### src/rtl/reset_request_responder_pkg.sv
// Shared types and helpers for the reset request/acknowledge responder.
package reset_pkg;

  typedef enum logic [1:0] {IDLE, ASSERT, WAIT, ACK} rrr_state_t;

  // Counter width for a counter that must hold values 0..n-1, never narrower than 1 bit.
  function automatic int cnt_width(input int n);
    return (n <= 2) ? 1 : $clog2(n);
  endfunction

endpackage

### src/rtl/reset_request_responder_delay_counter.sv
// Loadable down-counter that saturates at zero and flags when it is empty.
module delay_counter #(
  parameter int          WIDTH     = 4,
  parameter int unsigned RESET_VAL = 0
) (
  input  logic             clk_i,
  input  logic             rst_ni,
  input  logic             load,
  input  logic [WIDTH-1:0] load_val,
  input  logic             dec,
  output logic             zero
);

  logic [WIDTH-1:0] count_reg;

  always_ff @(posedge clk_i or negedge rst_ni) begin
    if (!rst_ni) begin
      count_reg <= WIDTH'(RESET_VAL);
    end else if (load) begin
      count_reg <= load_val;
    end else if (dec && (count_reg != '0)) begin
      count_reg <= count_reg - WIDTH'(1);
    end
  end

  assign zero = (count_reg == '0);

endmodule

### src/rtl/reset_request_responder.sv
// Drives a minimum-length reset pulse downstream, waits for done (or a timeout),
// then acknowledges the requester with a 4-phase handshake. Power-up runs the same pulse unacknowledged.
module reset_request_responder
  import reset_pkg::*;
#(
  parameter int LENGTH  = 16,
  parameter int TIMEOUT = 256
) (
  input  logic clk_i,
  input  logic rst_ni,
  input  logic req_i,
  output logic ack_o,
  output logic rst_o,
  input  logic done_i,
  output logic timeout_o,
  output logic busy_o
);

  localparam int RCNT_W = cnt_width(LENGTH);

  rrr_state_t state_reg;
  logic       rst_reg;
  logic       ack_reg;
  logic       timeout_reg;
  logic       pending_reg;
  logic       rcnt_load;
  logic       rcnt_dec;
  logic       rcnt_zero;
  logic       timeout_hit;

  assign rcnt_load = (state_reg == IDLE) && req_i;
  assign rcnt_dec  = (state_reg == ASSERT);

  delay_counter #(
    .WIDTH    (RCNT_W),
    .RESET_VAL(LENGTH - 1)
  ) u_rcnt (
    .clk_i   (clk_i),
    .rst_ni  (rst_ni),
    .load    (rcnt_load),
    .load_val(RCNT_W'(LENGTH - 1)),
    .dec     (rcnt_dec),
    .zero    (rcnt_zero)
  );

  // With TIMEOUT == 0 the wait is unbounded and no timeout counter exists.
  generate
    if (TIMEOUT != 0) begin : g_tcnt
      localparam int TCNT_W = cnt_width(TIMEOUT + 1);
      logic [TCNT_W-1:0] tcnt_reg;

      always_ff @(posedge clk_i or negedge rst_ni) begin
        if (!rst_ni) begin
          tcnt_reg <= '0;
        end else if (state_reg == ASSERT) begin
          tcnt_reg <= '0;
        end else if ((state_reg == WAIT) && !done_i && !timeout_hit) begin
          tcnt_reg <= tcnt_reg + TCNT_W'(1);
        end
      end

      assign timeout_hit = (tcnt_reg == TCNT_W'(TIMEOUT - 1));
    end else begin : g_no_tcnt
      assign timeout_hit = 1'b0;
    end
  endgenerate

  always_ff @(posedge clk_i or negedge rst_ni) begin
    if (!rst_ni) begin
      state_reg   <= ASSERT;
      rst_reg     <= 1'b1;
      ack_reg     <= 1'b0;
      timeout_reg <= 1'b0;
      pending_reg <= 1'b0;
    end else begin
      unique case (state_reg)
        IDLE: begin
          if (req_i) begin
            state_reg   <= ASSERT;
            rst_reg     <= 1'b1;
            pending_reg <= 1'b1;
            timeout_reg <= 1'b0;
          end
        end
        ASSERT: begin
          if (rcnt_zero) begin
            state_reg <= WAIT;
            rst_reg   <= 1'b0;
          end
        end
        WAIT: begin
          // done_i wins over a timeout expiring on the same edge.
          if (done_i || timeout_hit) begin
            if (!done_i) begin
              timeout_reg <= 1'b1;
            end
            if (pending_reg) begin
              state_reg <= ACK;
              ack_reg   <= 1'b1;
            end else begin
              state_reg <= IDLE;
            end
          end
        end
        ACK: begin
          if (!req_i) begin
            state_reg   <= IDLE;
            ack_reg     <= 1'b0;
            pending_reg <= 1'b0;
          end
        end
        default: begin
          state_reg <= IDLE;
        end
      endcase
    end
  end

  assign rst_o     = rst_reg;
  assign ack_o     = ack_reg;
  assign timeout_o = timeout_reg;
  assign busy_o    = (state_reg != IDLE);

endmodule
### config.mk
export PLATFORM = ihp-sg13g2
export DESIGN_NAME = reset_request_responder
export DESIGN_NICKNAME = d
export VERILOG_FILES = /design/src/rtl/reset_request_responder_pkg.sv /design/src/rtl/reset_request_responder_delay_counter.sv /design/src/rtl/reset_request_responder.sv
export SDC_FILE = /design/constraint.sdc
export NUM_CORES = 1
export LEC_CHECK = 0
export ABC_AREA = 1
export BUFFER_PORTS_ARGS = -buffer_cell sg13g2_buf_2
export CAP_MARGIN = 20
export CORE_AREA = 35 35 98 101
export CTS_CLUSTER_SIZE = 5
export DETAILED_ROUTE_END_ITERATION = 8
export DIE_AREA = 0 0 133 136
export GPL_TIMING_DRIVEN = 0
export PLACE_DENSITY_LB_ADDON = 0.3
export RECOVER_POWER = 25
export SETUP_SLACK_MARGIN = 0.3
export SKIP_LAST_GASP = 1
export SLEW_MARGIN = 40
export SYNTH_ARGS = -nofsm -noshare
export SYNTH_HDL_FRONTEND = slang
export SYNTH_SLANG_ARGS = --single-unit
### constraint.sdc
create_clock -name clk_i -period 1.05 [get_ports clk_i]
set_input_delay 0 -clock clk_i [delete_from_list [all_inputs] [get_ports clk_i]]
set_output_delay 0 -clock clk_i [all_outputs]
set_load 0.03 [all_outputs]
### ihp-sg13g2_excerpts/config.mk
# From ihp-sg13g2/config.mk (excerpt)
# A value set with ?= is a default, which the design's own settings replace.
export DONT_USE_CELLS += \
sg13g2_lgcp_1 \
sg13g2_sighold \
sg13g2_slgcp_1 \
sg13g2_dfrbp_2
export IO_PLACER_V ?= Metal2
export IO_PLACER_H ?= Metal3
export MIN_ROUTING_LAYER    ?= Metal2
export MAX_ROUTING_LAYER    ?= Metal5
### ihp-sg13g2_excerpts/tech.lef
# From ihp-sg13g2/lef/sg13g2_tech.lef (excerpt)
LAYER Metal1
  TYPE ROUTING ;
  DIRECTION HORIZONTAL ;
  PITCH 0.42 ;
  WIDTH 0.16 ;
END Metal1
LAYER Metal2
  TYPE ROUTING ;
  DIRECTION VERTICAL ;
  PITCH 0.48 ;
  WIDTH 0.20 ;
END Metal2
LAYER Metal3
  TYPE ROUTING ;
  DIRECTION HORIZONTAL ;
  PITCH 0.42 ;
  WIDTH 0.20 ;
END Metal3
LAYER Metal4
  TYPE ROUTING ;
  DIRECTION VERTICAL ;
  PITCH 0.48 ;
  WIDTH 0.20 ;
END Metal4
LAYER Metal5
  TYPE ROUTING ;
  DIRECTION HORIZONTAL ;
  PITCH 0.42 ;
  WIDTH 0.20 ;
END Metal5
# From ihp-sg13g2/lef/sg13g2_stdcell.lef (excerpt)
SITE CoreSite
  CLASS CORE ;
  SIZE 0.48 BY 3.78 ;
END CoreSite
### ihp-sg13g2_excerpts/setRC.tcl
# From ihp-sg13g2/setRC.tcl (excerpt)
# kohm/um and pF/um, for estimates until the routed wires are extracted.
set_layer_rc -layer Metal2 -resistance 2.53519E-03 -capacitance 1.69121E-04
set_layer_rc -layer Metal3 -resistance 1.54329E-03 -capacitance 1.82832E-04
set_layer_rc -layer Metal4 -resistance 6.31424E-04 -capacitance 1.66454E-04
set_layer_rc -layer Metal5 -resistance 6.84051E-04 -capacitance 8.57431E-05
set_wire_rc -signal -resistance 2.07259E-03 -capacitance 1.73072E-04
set_wire_rc -clock -resistance 2.48603E-03 -capacitance 1.44812E-04
### ihp-sg13g2_excerpts/cells.lib
/* Parts of the Liberty data used for synthesis and timing (excerpt, values as in the source). It
   holds, for a selection of cell families, the type with the most total area after synthesis (run
   1). Some cells of the worst setup path after layout (run 1) are included. Some of that path's
   arcs have their delay table, in full. Other cells, attributes and tables are omitted. */
/* ihp-sg13g2/lib/sg13g2_stdcell_typ_1p20V_25C.lib */
library (sg13g2_stdcell_typ_1p20V_25C) {
  delay_model : table_lookup;
  capacitive_load_unit (1,pf);
  leakage_power_unit : "1pW";
  time_unit : "1ns";
  voltage_unit : "1V";
  nom_temperature : 25;
  nom_voltage : 1.2;
  operating_conditions (sg13g2_stdcell_typ_1p20V_25C) {
    process : 1;
    temperature : 25;
    voltage : 1.2;
  }
  lu_table_template (TIMING_DELAY_7x7ds1) {
    variable_1 : input_net_transition;
    variable_2 : total_output_net_capacitance;
  }
  cell (sg13g2_buf_2) {
    area : 9.072;
    pin (X) {
      direction : "output";
      function : "A";
      timing () {
        related_pin : "A";
        timing_sense : positive_unate;
        timing_type : combinational;
        cell_fall (TIMING_DELAY_7x7ds1) {
          index_1 ("0.0186, 0.0966, 0.174, 0.3294, 0.6408, 1.263, 2.5074");
          index_2 ("0.001, 0.0468, 0.078, 0.1296, 0.216, 0.36, 0.6");
          values ( \
            "0.0610477, 0.122568, 0.157706, 0.215185, 0.311077, 0.470558, 0.736255", \
            "0.0973287, 0.160149, 0.195372, 0.252816, 0.348678, 0.508213, 0.773823", \
            "0.121182, 0.185907, 0.221283, 0.278717, 0.374545, 0.533945, 0.799671", \
            "0.154834, 0.224317, 0.259635, 0.317004, 0.4127, 0.572011, 0.837483", \
            "0.200369, 0.278554, 0.314848, 0.371552, 0.466412, 0.625818, 0.890958", \
            "0.25536, 0.348347, 0.386094, 0.442896, 0.537948, 0.696205, 0.961124", \
            "0.323575, 0.436744, 0.478766, 0.539276, 0.635419, 0.794093, 1.05872" \
          );
        }
      }
    }
    pin (A) {
      direction : "input";
      capacitance : 0.00261926;
    }
  }
  cell (sg13g2_dfrbpq_1) {
    area : 48.9888;
    cell_leakage_power : 510.516;
    pin (Q) {
      direction : "output";
      function : "IQ";
      timing () {
        related_pin : "CLK";
        timing_sense : non_unate;
        timing_type : rising_edge;
        cell_rise (TIMING_DELAY_7x7ds1) {
          index_1 ("0.0186, 0.0966, 0.174, 0.3294, 0.6408, 1.263, 2.5074");
          index_2 ("0.001, 0.0234, 0.039, 0.0648, 0.108, 0.18, 0.3");
          values ( \
            "0.156312, 0.221556, 0.264872, 0.336742, 0.456284, 0.655461, 0.98727", \
            "0.193883, 0.259702, 0.303134, 0.374646, 0.494267, 0.693571, 1.02603", \
            "0.219552, 0.28525, 0.328671, 0.400172, 0.519756, 0.718981, 1.05283", \
            "0.258003, 0.323679, 0.367198, 0.438686, 0.558207, 0.75734, 1.0894", \
            "0.313349, 0.378983, 0.422406, 0.494019, 0.613563, 0.812697, 1.14462", \
            "0.389671, 0.455303, 0.498808, 0.570266, 0.689911, 0.889149, 1.22102", \
            "0.492522, 0.55849, 0.601935, 0.673454, 0.793027, 0.992345, 1.32417" \
          );
        }
      }
    }
    pin (CLK) {
      direction : "input";
      capacitance : 0.00276968;
    }
    pin (D) {
      direction : "input";
      capacitance : 0.00141962;
    }
    pin (RESET_B) {
      direction : "input";
      capacitance : 0.00508666;
    }
    ff (IQ,IQN) {
      clear : "RESET_B'";
      clocked_on : "CLK";
      next_state : "D";
    }
  }
  cell (sg13g2_nand2_1) {
    area : 7.2576;
    cell_leakage_power : 81.2456;
    pin (Y) {
      direction : "output";
      function : "!(A*B)";
      timing () {
        related_pin : "A";
        timing_sense : negative_unate;
        timing_type : combinational;
        cell_rise (TIMING_DELAY_7x7ds1) {
          index_1 ("0.0186, 0.0966, 0.174, 0.3294, 0.6408, 1.263, 2.5074");
          index_2 ("0.001, 0.0234, 0.039, 0.0648, 0.108, 0.18, 0.3");
          values ( \
            "0.022718, 0.0868603, 0.130096, 0.20142, 0.320847, 0.520133, 0.85146", \
            "0.0437056, 0.129513, 0.174291, 0.246105, 0.365471, 0.565524, 0.89649", \
            "0.0541793, 0.163308, 0.213434, 0.287968, 0.407899, 0.606988, 0.938816", \
            "0.0673349, 0.215685, 0.278617, 0.36541, 0.493274, 0.695091, 1.0268", \
            "0.0822709, 0.29173, 0.37664, 0.49014, 0.644312, 0.865312, 1.20561", \
            "0.0964593, 0.388683, 0.511224, 0.665425, 0.871485, 1.1448, 1.53076", \
            "0.10454, 0.507495, 0.681373, 0.905076, 1.19194, 1.56387, 2.05647" \
          );
        }
      }
    }
    pin (A) {
      direction : "input";
      capacitance : 0.00288593;
    }
    pin (B) {
      direction : "input";
      capacitance : 0.00297812;
    }
  }
  cell (sg13g2_o21ai_1) {
    area : 9.072;
    cell_leakage_power : 126.64;
    pin (Y) {
      direction : "output";
      function : "!((A1+A2)*B1)";
    }
    pin (A1) {
      direction : "input";
      capacitance : 0.00337155;
    }
    pin (A2) {
      direction : "input";
      capacitance : 0.0033406;
    }
    pin (B1) {
      direction : "input";
      capacitance : 0.00320963;
    }
  }
}
* Use of the excerpt's cells after synthesis (run 1)
** Cells by type
- dfrbpq_1 :: count 19, area of all instances 930.8 µm²
- nand2_1 :: count 29, area of all instances 210.5 µm²
- o21ai_1 :: count 10, area of all instances 90.7 µm²
- types not in the excerpt (17) :: count 63, area of all instances 558.8 µm²
- all cells :: count 121, area of all instances 1790.8 µm²

* Slew, load and delay along the final worst setup path (run 1)
Loads are pin plus wire capacitance. Wire resistance can move a delay away from a plain table lookup.
** Start of the path
- Path kind :: register to register
- Launch clock arrival :: 0.1845 ns
** Arcs
- dfrbpq_1 :: arc CLK->Q, transitions rise->rise, input wire delay 0.0000 ns, slew at the input 0.0538 ns, load capacitance 0.0102 pF, cell delay 0.2000 ns, arrival at the output 0.3845 ns
- inv_2 :: arc A->Y, transitions rise->fall, input wire delay 0.0001 ns, slew at the input 0.0506 ns, load capacitance 0.0138 pF, cell delay 0.0426 ns, arrival at the output 0.4273 ns
- nor3_2 :: arc A->Y, transitions fall->rise, input wire delay 0.0001 ns, slew at the input 0.0316 ns, load capacitance 0.0082 pF, cell delay 0.1060 ns, arrival at the output 0.5334 ns
- nand3_1 :: arc A->Y, transitions rise->fall, input wire delay 0.0001 ns, slew at the input 0.0875 ns, load capacitance 0.0051 pF, cell delay 0.0932 ns, arrival at the output 0.6267 ns
- buf_1 :: arc A->X, transitions fall->fall, input wire delay 0.0000 ns, slew at the input 0.0771 ns, load capacitance 0.0033 pF, cell delay 0.0830 ns, arrival at the output 0.7097 ns
- buf_1 :: arc A->X, transitions fall->fall, input wire delay 0.0000 ns, slew at the input 0.0224 ns, load capacitance 0.0034 pF, cell delay 0.0602 ns, arrival at the output 0.7699 ns
- buf_1 :: arc A->X, transitions fall->fall, input wire delay 0.0000 ns, slew at the input 0.0208 ns, load capacitance 0.0033 pF, cell delay 0.0594 ns, arrival at the output 0.8293 ns
- buf_1 :: arc A->X, transitions fall->fall, input wire delay 0.0000 ns, slew at the input 0.0206 ns, load capacitance 0.0034 pF, cell delay 0.0594 ns, arrival at the output 0.8888 ns
- buf_1 :: arc A->X, transitions fall->fall, input wire delay 0.0000 ns, slew at the input 0.0207 ns, load capacitance 0.0029 pF, cell delay 0.0583 ns, arrival at the output 0.9471 ns
- buf_1 :: arc A->X, transitions fall->fall, input wire delay 0.0000 ns, slew at the input 0.0195 ns, load capacitance 0.0035 pF, cell delay 0.0593 ns, arrival at the output 1.0064 ns
- buf_1 :: arc A->X, transitions fall->fall, input wire delay 0.0000 ns, slew at the input 0.0211 ns, load capacitance 0.0050 pF, cell delay 0.0637 ns, arrival at the output 1.0701 ns
- buf_1 :: arc A->X, transitions fall->fall, input wire delay 0.0001 ns, slew at the input 0.0253 ns, load capacitance 0.0052 pF, cell delay 0.0658 ns, arrival at the output 1.1360 ns
- buf_2 :: arc A->X, transitions fall->fall, input wire delay 0.0001 ns, slew at the input 0.0258 ns, load capacitance 0.0140 pF, cell delay 0.0818 ns, arrival at the output 1.2179 ns
- inv_2 :: arc A->Y, transitions fall->rise, input wire delay 0.0002 ns, slew at the input 0.0337 ns, load capacitance 0.0042 pF, cell delay 0.0259 ns, arrival at the output 1.2441 ns
- o21ai_1 :: arc A2->Y, transitions rise->fall, input wire delay 0.0000 ns, slew at the input 0.0188 ns, load capacitance 0.0064 pF, cell delay 0.0623 ns, arrival at the output 1.3064 ns
- nand2_1 :: arc A->Y, transitions fall->rise, input wire delay 0.0001 ns, slew at the input 0.0587 ns, load capacitance 0.0028 pF, cell delay 0.0397 ns, arrival at the output 1.3462 ns
** End of the path
- Data arrival time :: 1.3462 ns
- Data required time :: 1.1311 ns
- Slack :: -0.2151 ns

==> results of run 1 <==
[logic make-up after synthesis]
kind of cell	share of synthesized area, %
simple gates	32.9
flops	52.0
buf+inv	7.50
compound gates	7.60
[layer usage]
| metal | part of all wire [%] | global-route usage (%) | vias up |
|---|---|---|---|
| Metal3 | 38 | 3.48 | 25 |
| Metal5 | 0 | 0 | - |
| Metal2 | 58 | 6.90 | 387 |
| Metal1 | - | - | 496 |
| Metal4 | 4.2 | 0.127 | 0 |
[area by class of cell]
| cell class | count | area (sq um) | share of cell area, % |
|---|---|---|---|
| plain buffers | 3 | 45.4 | 2.00 |
| inverters | 16 | 96.2 | 4.24 |
| flip-flops and latches | 19 | 940 | 41.4 |
| clock buffers | 7 | 59.9 | 2.64 |
| multi-input cells | 83 | 771 | 34.0 |
| clock inverters | 1 | 5.44 | 0.240 |
| repair buffers | 34 | 352 | 15.5 |
[layout by cell type (no fill, tap or decap), types with 5 or more instances in the layout]
cell	instances
nand2_1	23
buf_1	23
dfrbpq_2	5
dfrbpq_1	14
nand3_1	15
inv_2	5
buf_2	15
nand4_1	6
inv_1	12
nand2_2	8
o21ai_1	10
[worst max-delay path: stages, from the launching register on]
cell and delay (ns):
dfrbpq_1 0.20, inv_2 0.04, nor3_2 0.11, nand3_1 0.09, buf_1 0.08, buf_1 0.06
buf_1 0.06, buf_1 0.06, buf_1 0.06, buf_1 0.06, buf_1 0.06, buf_1 0.07
buf_2 0.08, inv_2 0.03, o21ai_1 0.06, nand2_1 0.04
[where the power goes]
group | switching, mW | internal (mW)
Clock | 0.163 | 0.119
Sequential | 0.0959 | 1.25
Combinational | 0.406 | 0.267
Total | 0.665 | 1.63
[how the worst max path moves through the flow]
stage | slack [ns] | endpoint | start
3_3_place_gp | -0.21 | state_reg[0]$_DFFE_PN1P_ | g_tcnt.tcnt_reg[1]$_DFFE_PN0P_
2_1_floorplan | -0.07 | state_reg[0]$_DFFE_PN1P_ | g_tcnt.tcnt_reg[1]$_DFFE_PN0P_
3_5_place_dp | -0.42 | state_reg[1]$_DFFE_PN0P_ | g_tcnt.tcnt_reg[1]$_DFFE_PN0P_
4_1_cts | -0.20 | g_tcnt.tcnt_reg[6]$_DFFE_PN0P_ | g_tcnt.tcnt_reg[1]$_DFFE_PN0P_
6_report | -0.22 | g_tcnt.tcnt_reg[6]$_DFFE_PN0P_ | g_tcnt.tcnt_reg[2]$_DFFE_PN0P_
5_1_grt | -0.30 | g_tcnt.tcnt_reg[6]$_DFFE_PN0P_ | g_tcnt.tcnt_reg[0]$_DFFE_PN0P_
[stage by stage]
stage | worst slack [ns] | cells | total power [mW]
global placement | -0.213 | 128 | 1.88
detailed placement | -0.423 | 133 | 1.92
floorplan | -0.0733 | 121 | 1.74
global route | -0.298 | 163 | 2.42
finish | -0.215 | 163 | 2.30
CTS | -0.200 | 161 | 2.27
[repair_timing]
item / 4_1_cts / 5_1_grt
pin swaps: 8 / 6
endpoints found under the setup margin: 17 / 18
setup buffers: 20 / 2
resized for setup: 17 / 12
==> reports/qor.csv, run 1 <==
stage;metric;value;unit
synthesis;Avg Cell Area, Syn;14.8;sq um
sta;Final Skew;0.00763;ns
setup_path;R2R Path End;g_tcnt.tcnt_reg[6]$_DFFE_PN0P_;
final_layout;# diodes;0;
routing;WL/cell;20.4;um
synthesis;ranking of synthesized cells by area;dfrbpq_1, nand2_1, nand3_1;
setup_path;r2r setup slk;-0.22;ns
final_layout;Largest register FFs;9;
sta;# setup viols final;12;
routing;via density per instance;5.57;
setup_path;CP Max Fanout;3;
routing;Final ANT Viol Nets;0;
sta;Final Max Slew Viols;0;
placement;GP Congestion;0.469;
sta;shortest period the worst path allows;1.27;ns
sta;final hold slack;0.0421;ns
synthesis;Syn Nets;125;
floorplan;die width;133;um
cts;CTS hold repair buffers;0;
synthesis;register bit total from synthesis;19;
synthesis;post-synthesis sequential area ratio;52.0;%
power;Static Leakage;104;nW
routing;total wire length;3.32;mm
routing;Metal2 wire length;1.93;mm
power;power per cell area;1010;nW/um^2
worst_hold_path;Hold Crit Class;in -> reg;
routing;Detailed Route Iter0 Violations;28;
final_layout;Area Growth Syn to Fin;26.7;%
global_routing;first-pass GRT wire length;5.08;mm
routing;Post-route DRC;0;
cts;CTS tree;built;
sta;Final Hold Vio Count;0;
global_routing;vias in the first global route;860;
final_layout;Fillers;225;
cts;Worst-Skew Late Latency;0.19;ns
power;Max IR drop VDD;4.55;mV
worst_hold_path;worst hold start;req_i;
cts;H-Tree Depth;2;
floorplan;IO Pins;8;
worst_hold_path;hold path depth;3;
floorplan;Initial Util;47.1;%
floorplan;die area;18100;sq um
routing;1st-pass router iterations;4;
sta;relative slew slack;88.5;%
placement;IO buf count;7;
global_routing;Global Route Usage Sum;2.52;%
floorplan;Die Span Y;136;um
sta;fin crit share;120;%
job;MaxCap Viol Count;0;
setup_path;WS Path Type;reg -> reg;
synthesis;post-synth top area cell;dfrbpq_1;
placement;dpl hpwl;2.25;mm
cts;CTS Buf Count;5;
final_layout;post-route cell area;2270;sq um
global_routing;largest net degree at the start of global routing;9;
synthesis;Yosys warning count;1;
global_routing;initial antenna violation count;0;
setup_path;crit path capture type;register;
cts;Worst-path clk slew;0.06;ns
final_layout;final core utilization;59.7;%
setup_path;Worst Path Required;1.13;ns
setup_path;R2R cell count;15;
sta;setup TNS;-1.58;ns
synthesis;top-count cell post-synth;nand2_1;
status;failing checks;setup timing;
synthesis;most frequent cells after synthesis;nand2_1, dfrbpq_1, inv_1, nand3_1, o21ai_1;
cts;clk buf depth;2;
synthesis;mapped cell area;1790;sq um
synthesis;Distinct cells, synth;20;
placement;Placed Area;1900;sq um
floorplan;# Taps;0;
floorplan;core area;3800;sq um
final_layout;share of post-route cells with drive strength above 1;28.8;%
synthesis;Synth top area share;52.0;%
sta;Fmax;790;MHz
routing;vias;908;
global_routing;Congestion Overflow GR;0;
routing;Metal3 routed WL;1.25;mm
floorplan;row count;16;
setup_path;CP arrival;1.35;ns
setup_path;Critical Path Start Type;register;
worst_hold_path;hold path endpoint;pending_reg$_DFFE_PN0P_;
final_layout;nets;166;
routing;routed wl Metal4;140;um
sta;RSZ-0062 raised after global routing;yes;
cts;total clock sinks;19;
setup_path;R2R Path Start;g_tcnt.tcnt_reg[2]$_DFFE_PN0P_;
synthesis;Primary FF master, synth;dfrbpq_1;
synthesis;Mapped Cells;121;
sta;worst slew pin tran;0.287;ns
sta;final worst-path setup slack;-0.215;ns
status;status;complete, but fails checks;
cts;Root Buffer;buf_2;
sta;max-fanout violation count;0;
Note: power is estimated with default switching activity, not from simulation.
==> run 2: changes to the inputs <==
SKIP_LAST_GASP = not set   (was 1)
==> reports/qor.csv, run 2 (same netlist as run 1, synthesis figures left out) <==
stage;metric;value;unit
status;status;complete, but fails checks;
status;failing checks;setup timing;
placement;IO buf count;7;
cts;CTS Buf Count;5;
setup_path;crit path capture type;register;
routing;via density per instance;5.48;
setup_path;worst path cell trace;inv_2, nor3_2, nand3_1, buf_1, buf_1, buf_1, buf_1, buf_1, buf_1, buf_1, buf_1, buf_2, inv_2, o21ai_1, nand2_1;
sta;max-fanout violation count;0;
setup_path;Worst Path Required;1.13;ns
cts;Worst-Skew Late Latency;0.19;ns
final_layout;area taken by multi-input logic gates;771;sq um
global_routing;largest net degree at the start of global routing;9;
final_layout;share of post-route cells with drive strength above 1;28.8;%
final_layout;flip-flop and latch area;940;sq um
global_routing;Global Route Usage Sum;2.52;%
routing;1st-pass router iterations;4;
routing;vias;894;
placement;dpl hpwl;2.25;mm
power;Overall Power;2.30;mW
sta;relative slew slack;88.6;%
global_routing;first-pass GRT wire length;5.08;mm
floorplan;Die Span Y;136;um
setup_path;CP Max Fanout;3;
cts;clk buf depth;2;
cts;H-Tree Depth;2;
sta;Final Max Slew Viols;0;
power;power per cell area;1010;nW/um^2
placement;GP Congestion;0.469;
floorplan;Initial Util;47.1;%
final_layout;# diodes;0;
setup_path;r2r setup slk;-0.22;ns
sta;Final Skew;0.00709;ns
routing;Detailed Route Iter0 Violations;30;
job;MaxCap Viol Count;0;
power;Max IR drop VDD;4.57;mV
sta;fin crit share;121;%
routing;Post-route DRC;0;
setup_path;cell repeated most along the worst path;buf_1;
final_layout;final core utilization;59.8;%
sta;RSZ-0062 raised after global routing;yes;
setup_path;WS Path Type;reg -> reg;
cts;CTS tree;built;
routing;total wire length;3.35;mm
sta;worst slew pin tran;0.286;ns
sta;final worst-path setup slack;-0.218;ns
sta;Final Hold Vio Count;0;
routing;Final ANT Viol Nets;0;
final_layout;commonest cells after routing, fill and taps aside;buf_1, nand2_1, nand3_1, buf_2, dfrbpq_1;
setup_path;Critical Path Start Type;register;
power;Static Leakage;104;nW
cts;CTS hold repair buffers;0;
worst_hold_path;Hold Crit Class;in -> reg;
global_routing;vias in the first global route;860;
final_layout;Area Growth Syn to Fin;27.0;%
floorplan;# Taps;0;
setup_path;crit-path max cell delay;0.20;ns
floorplan;die area;18100;sq um
floorplan;IO Pins;8;
routing;Metal3 routed WL;1.25;mm
floorplan;core area;3800;sq um
final_layout;Largest register FFs;9;
setup_path;Crit-path slowest cell;dfrbpq_1;
sta;final hold slack;0.0414;ns
global_routing;Congestion Overflow GR;0;
sta;# setup viols final;12;
cts;Root Buffer;buf_2;
routing;routed wl Metal4;94;um
sta;Fmax;789;MHz
floorplan;row count;16;
routing;WL/cell;20.5;um
cts;total clock sinks;19;
sta;shortest period the worst path allows;1.27;ns
cts;Worst-path clk slew;0.06;ns
floorplan;die width;133;um
final_layout;nets;166;
setup_path;CP arrival;1.35;ns
routing;Metal2 wire length;2.00;mm
final_layout;Fillers;224;
global_routing;initial antenna violation count;0;
## run 2: metrics by stage
| stage | instances | setup WS [ns] | cell area, sq um | setup TNS (ns) |
|---|---|---|---|---|
| 2_1_floorplan | 121 | -0.0733 | 1800 | -0.701 |
| 3_3_place_gp | 128 | -0.213 | 1870 | -2.14 |
| 3_5_place_dp | 133 | -0.423 | 1900 | -3.82 |
| 4_1_cts | 161 | -0.199 | 2190 | -1.67 |
| 5_1_grt | 163 | -0.298 | 2270 | -2.58 |
| 6_report | 163 | -0.218 | 2270 | -1.58 |
## run 2: cell type report
cell class / count / share of cell area (%)
clock inverter: 1 / 0.239
sequential: 19 / 41.3
multi-input combinational: 83 / 33.9
clock buffer: 7 / 2.63
timing repair buffer: 34 / 15.5
inverter: 16 / 4.39
buffer: 3 / 2.00
## run 2: report_power, final
group | switching (mW) | total (mW) | internal, mW
Sequential | 0.0959 | 1.34 | 1.25
Clock | 0.162 | 0.281 | 0.119
Combinational | 0.410 | 0.678 | 0.268
## run 2: final timing paths
path	startpoint	end	cells after the start
hold / removal	req_i	pending_reg$_DFFE_PN0P_	3
max in group asynchronous	rst_ni	g_tcnt.tcnt_reg[3]$_DFFE_PN0P_	3
hold reg to reg	ack_o$_DFFE_PN0P_	ack_o$_DFFE_PN0P_	2
setup / recovery	g_tcnt.tcnt_reg[2]$_DFFE_PN0P_	g_tcnt.tcnt_reg[6]$_DFFE_PN0P_	15
min in group asynchronous	rst_ni	timeout_o$_DFFE_PN0P_	2
setup reg to reg	g_tcnt.tcnt_reg[2]$_DFFE_PN0P_	g_tcnt.tcnt_reg[6]$_DFFE_PN0P_	15
## run 2: critical path, delay by kind of cell (launching register included)
family          cells  cell delay, ns
flops               1            0.20
buf+inv            11            0.66
compound gates      1            0.06
simple gates        3            0.24
## run 2: metal layers
| layer | vias to the layer above | part of all wire (%) | global-route usage (%) |
|---|---|---|---|
| Metal5 | - | 0 | 0 |
| Metal4 | 0 | 2.8 | 0.127 |
| Metal3 | 17 | 37 | 3.48 |
| Metal2 | 381 | 60 | 6.90 |
| Metal1 | 496 | - | - |
## run 2: repair_timing
item / CTS / global route
gates resized for setup: 17 / 13
setup buffers: 20 / 2
setup endpoints to repair: 17 / 18
pin swaps: 10 / 5
==> run 3: changes to the inputs <==
CELL_PAD_IN_SITES_DETAIL_PLACEMENT = 0   (was not set)
CELL_PAD_IN_SITES_GLOBAL_PLACEMENT = 1   (was not set)
CORE_AREA = 35 35 103 106   (was 35 35 98 101)
DIE_AREA = 0 0 138 141   (was 0 0 133 136)
RECOVER_POWER = not set   (was 25)
==> reports/qor.csv, run 3 (same netlist as run 1, synthesis figures left out) <==
stage;metric;value;unit
setup_path;CP Max Fanout;4;
sta;Final Hold Vio Count;0;
sta;shortest period the worst path allows;1.18;ns
power;Static Leakage;156;nW
sta;Final Max Slew Viols;0;
cts;total clock sinks;19;
floorplan;Die Span Y;141;um
final_layout;Fillers;275;
global_routing;Global Route Usage Sum;2.51;%
placement;IO buf count;7;
global_routing;initial antenna violation count;0;
final_layout;area taken by multi-input logic gates;771;sq um
setup_path;CP arrival;1.26;ns
sta;# setup viols final;13;
setup_path;Worst Path Required;1.13;ns
power;power per cell area;1070;nW/um^2
floorplan;die area;19500;sq um
power;Max IR drop VDD;8.13;mV
status;status;complete, but fails checks;
placement;dpl hpwl;2.37;mm
final_layout;# diodes;0;
global_routing;Congestion Overflow GR;0;
setup_path;WS Path Type;reg -> reg;
final_layout;commonest cells after routing, fill and taps aside;nand2_1, buf_1, buf_2;
sta;final worst-path setup slack;-0.135;ns
sta;max-fanout violation count;0;
final_layout;most common cell after layout, fill and taps aside;nand2_1;
cts;H-Tree Depth;2;
final_layout;Largest register FFs;9;
cts;Worst-Skew Late Latency;0.19;ns
routing;via density per instance;5.72;
final_layout;Area Growth Syn to Fin;27.4;%
setup_path;crit path capture type;register;
floorplan;# Taps;0;
global_routing;first-pass GRT wire length;5.58;mm
final_layout;final core utilization;49.5;%
final_layout;Cell Count, Final, Fillers Out;166;
cts;CTS tree;built;
setup_path;Critical Path Start Type;register;
floorplan;die width;138;um
worst_hold_path;Hold Crit Class;in -> reg;
routing;vias;950;
floorplan;core area;4600;sq um
cts;Root Buffer;buf_2;
final_layout;share of post-route cells with drive strength above 1;28.3;%
routing;1st-pass router iterations;4;
sta;Fmax;844;MHz
final_layout;flip-flop and latch area;942;sq um
routing;Post-route DRC;0;
sta;worst slew pin tran;0.300;ns
floorplan;IO Pins;8;
routing;Final ANT Viol Nets;0;
power;Overall Power;2.44;mW
status;failing checks;setup timing;
placement;placed insts;133;
routing;Detailed Route Iter0 Violations;44;
global_routing;largest net degree at the start of global routing;9;
routing;WL/cell;21.8;um
sta;Final Skew;0.00980;ns
routing;total wire length;3.62;mm
floorplan;Initial Util;38.9;%
sta;setup TNS;-1.53;ns
placement;GP Congestion;0.476;
cts;CTS Buf Count;5;
cts;clk buf depth;2;
final_layout;nets;169;
job;MaxCap Viol Count;0;
floorplan;row count;18;
sta;RSZ-0062 raised after global routing;yes;
sta;fin crit share;113;%
sta;relative slew slack;88.0;%
global_routing;vias in the first global route;927;
cts;Worst-path clk slew;0.07;ns
==> run 3: repair_timing <==
action | 4_1_cts | 5_1_grt
endpoints found under the hold margin | 1 | 0
gates resized for setup | 13 | 16
gates cloned | 0 | 0
hold buffers | 1 | 0
setup buffers | 18 | 6
setup endpoints to repair | 17 | 17
pin swaps | 7 | 9
==> run 3: power breakdown <==
part / switching [mW] / total (mW) / internal [mW]
combinational: 0.459 / 0.810 / 0.351
sequential: 0.0914 / 1.34 / 1.25
clock: 0.173 / 0.292 / 0.119
==> run 3: cell type report <==
type	count	area share (%)
plain buffers	3	1.99
clock buffers	7	2.63
clock inverters	1	0.239
inverters	16	4.22
multi-input cells	83	33.8
flip-flops and latches	19	41.3
repair buffers	37	15.8
==> run 3: per-layer routing <==
metal / share of wire [%] / up-vias / track usage (%) / routed length, um
Metal1: - / 500 / - / -
Metal3: 42 / 24 / 3.92 / 1500
Metal5: 0 / - / 0 / 0
Metal4: 2.1 / 0 / 0 / 76
Metal2: 56 / 426 / 6.40 / 2040
==> run 3: per-stage QoR <==
stage               area (sq um)  setup WS (ns)  hold slack (ns)
finish                      2280         -0.135           0.0517
global route                2280         -0.234           0.0363
CTS                         2180         -0.131           0.0355
detailed placement          1900         -0.435            0.171
global placement            1870         -0.217            0.237
floorplan                   1800        -0.0733           0.0970
==> run 3: path summary, 6_finish.rpt <==
check	from	endpoint	slack, ns	cells past startpoint
max	g_tcnt.tcnt_reg[3]$_DFFE_PN0P_	g_tcnt.tcnt_reg[7]$_DFFE_PN0P_	-0.13	12
min in group asynchronous	rst_ni	g_tcnt.tcnt_reg[2]$_DFFE_PN0P_	0.22	2
max reg2reg	g_tcnt.tcnt_reg[3]$_DFFE_PN0P_	g_tcnt.tcnt_reg[7]$_DFFE_PN0P_	-0.13	12
min reg2reg	g_tcnt.tcnt_reg[8]$_DFFE_PN0P_	g_tcnt.tcnt_reg[8]$_DFFE_PN0P_	0.30	2
max in group asynchronous	rst_ni	rst_o$_DFFE_PN1P_	0.52	3
min	req_i	pending_reg$_DFFE_PN0P_	0.05	3
==> run 3: worst max-delay path, stage by stage (launching register included) <==
cell and delay, ns:
dfrbpq_1 0.21, inv_1 0.06, nor3_2 0.12, nand3_1 0.12
nor2b_2 0.07, buf_1 0.08, buf_1 0.06, buf_1 0.06
buf_1 0.06, buf_2 0.09, a21oi_2 0.05, o21ai_1 0.04
nand2_1 0.05
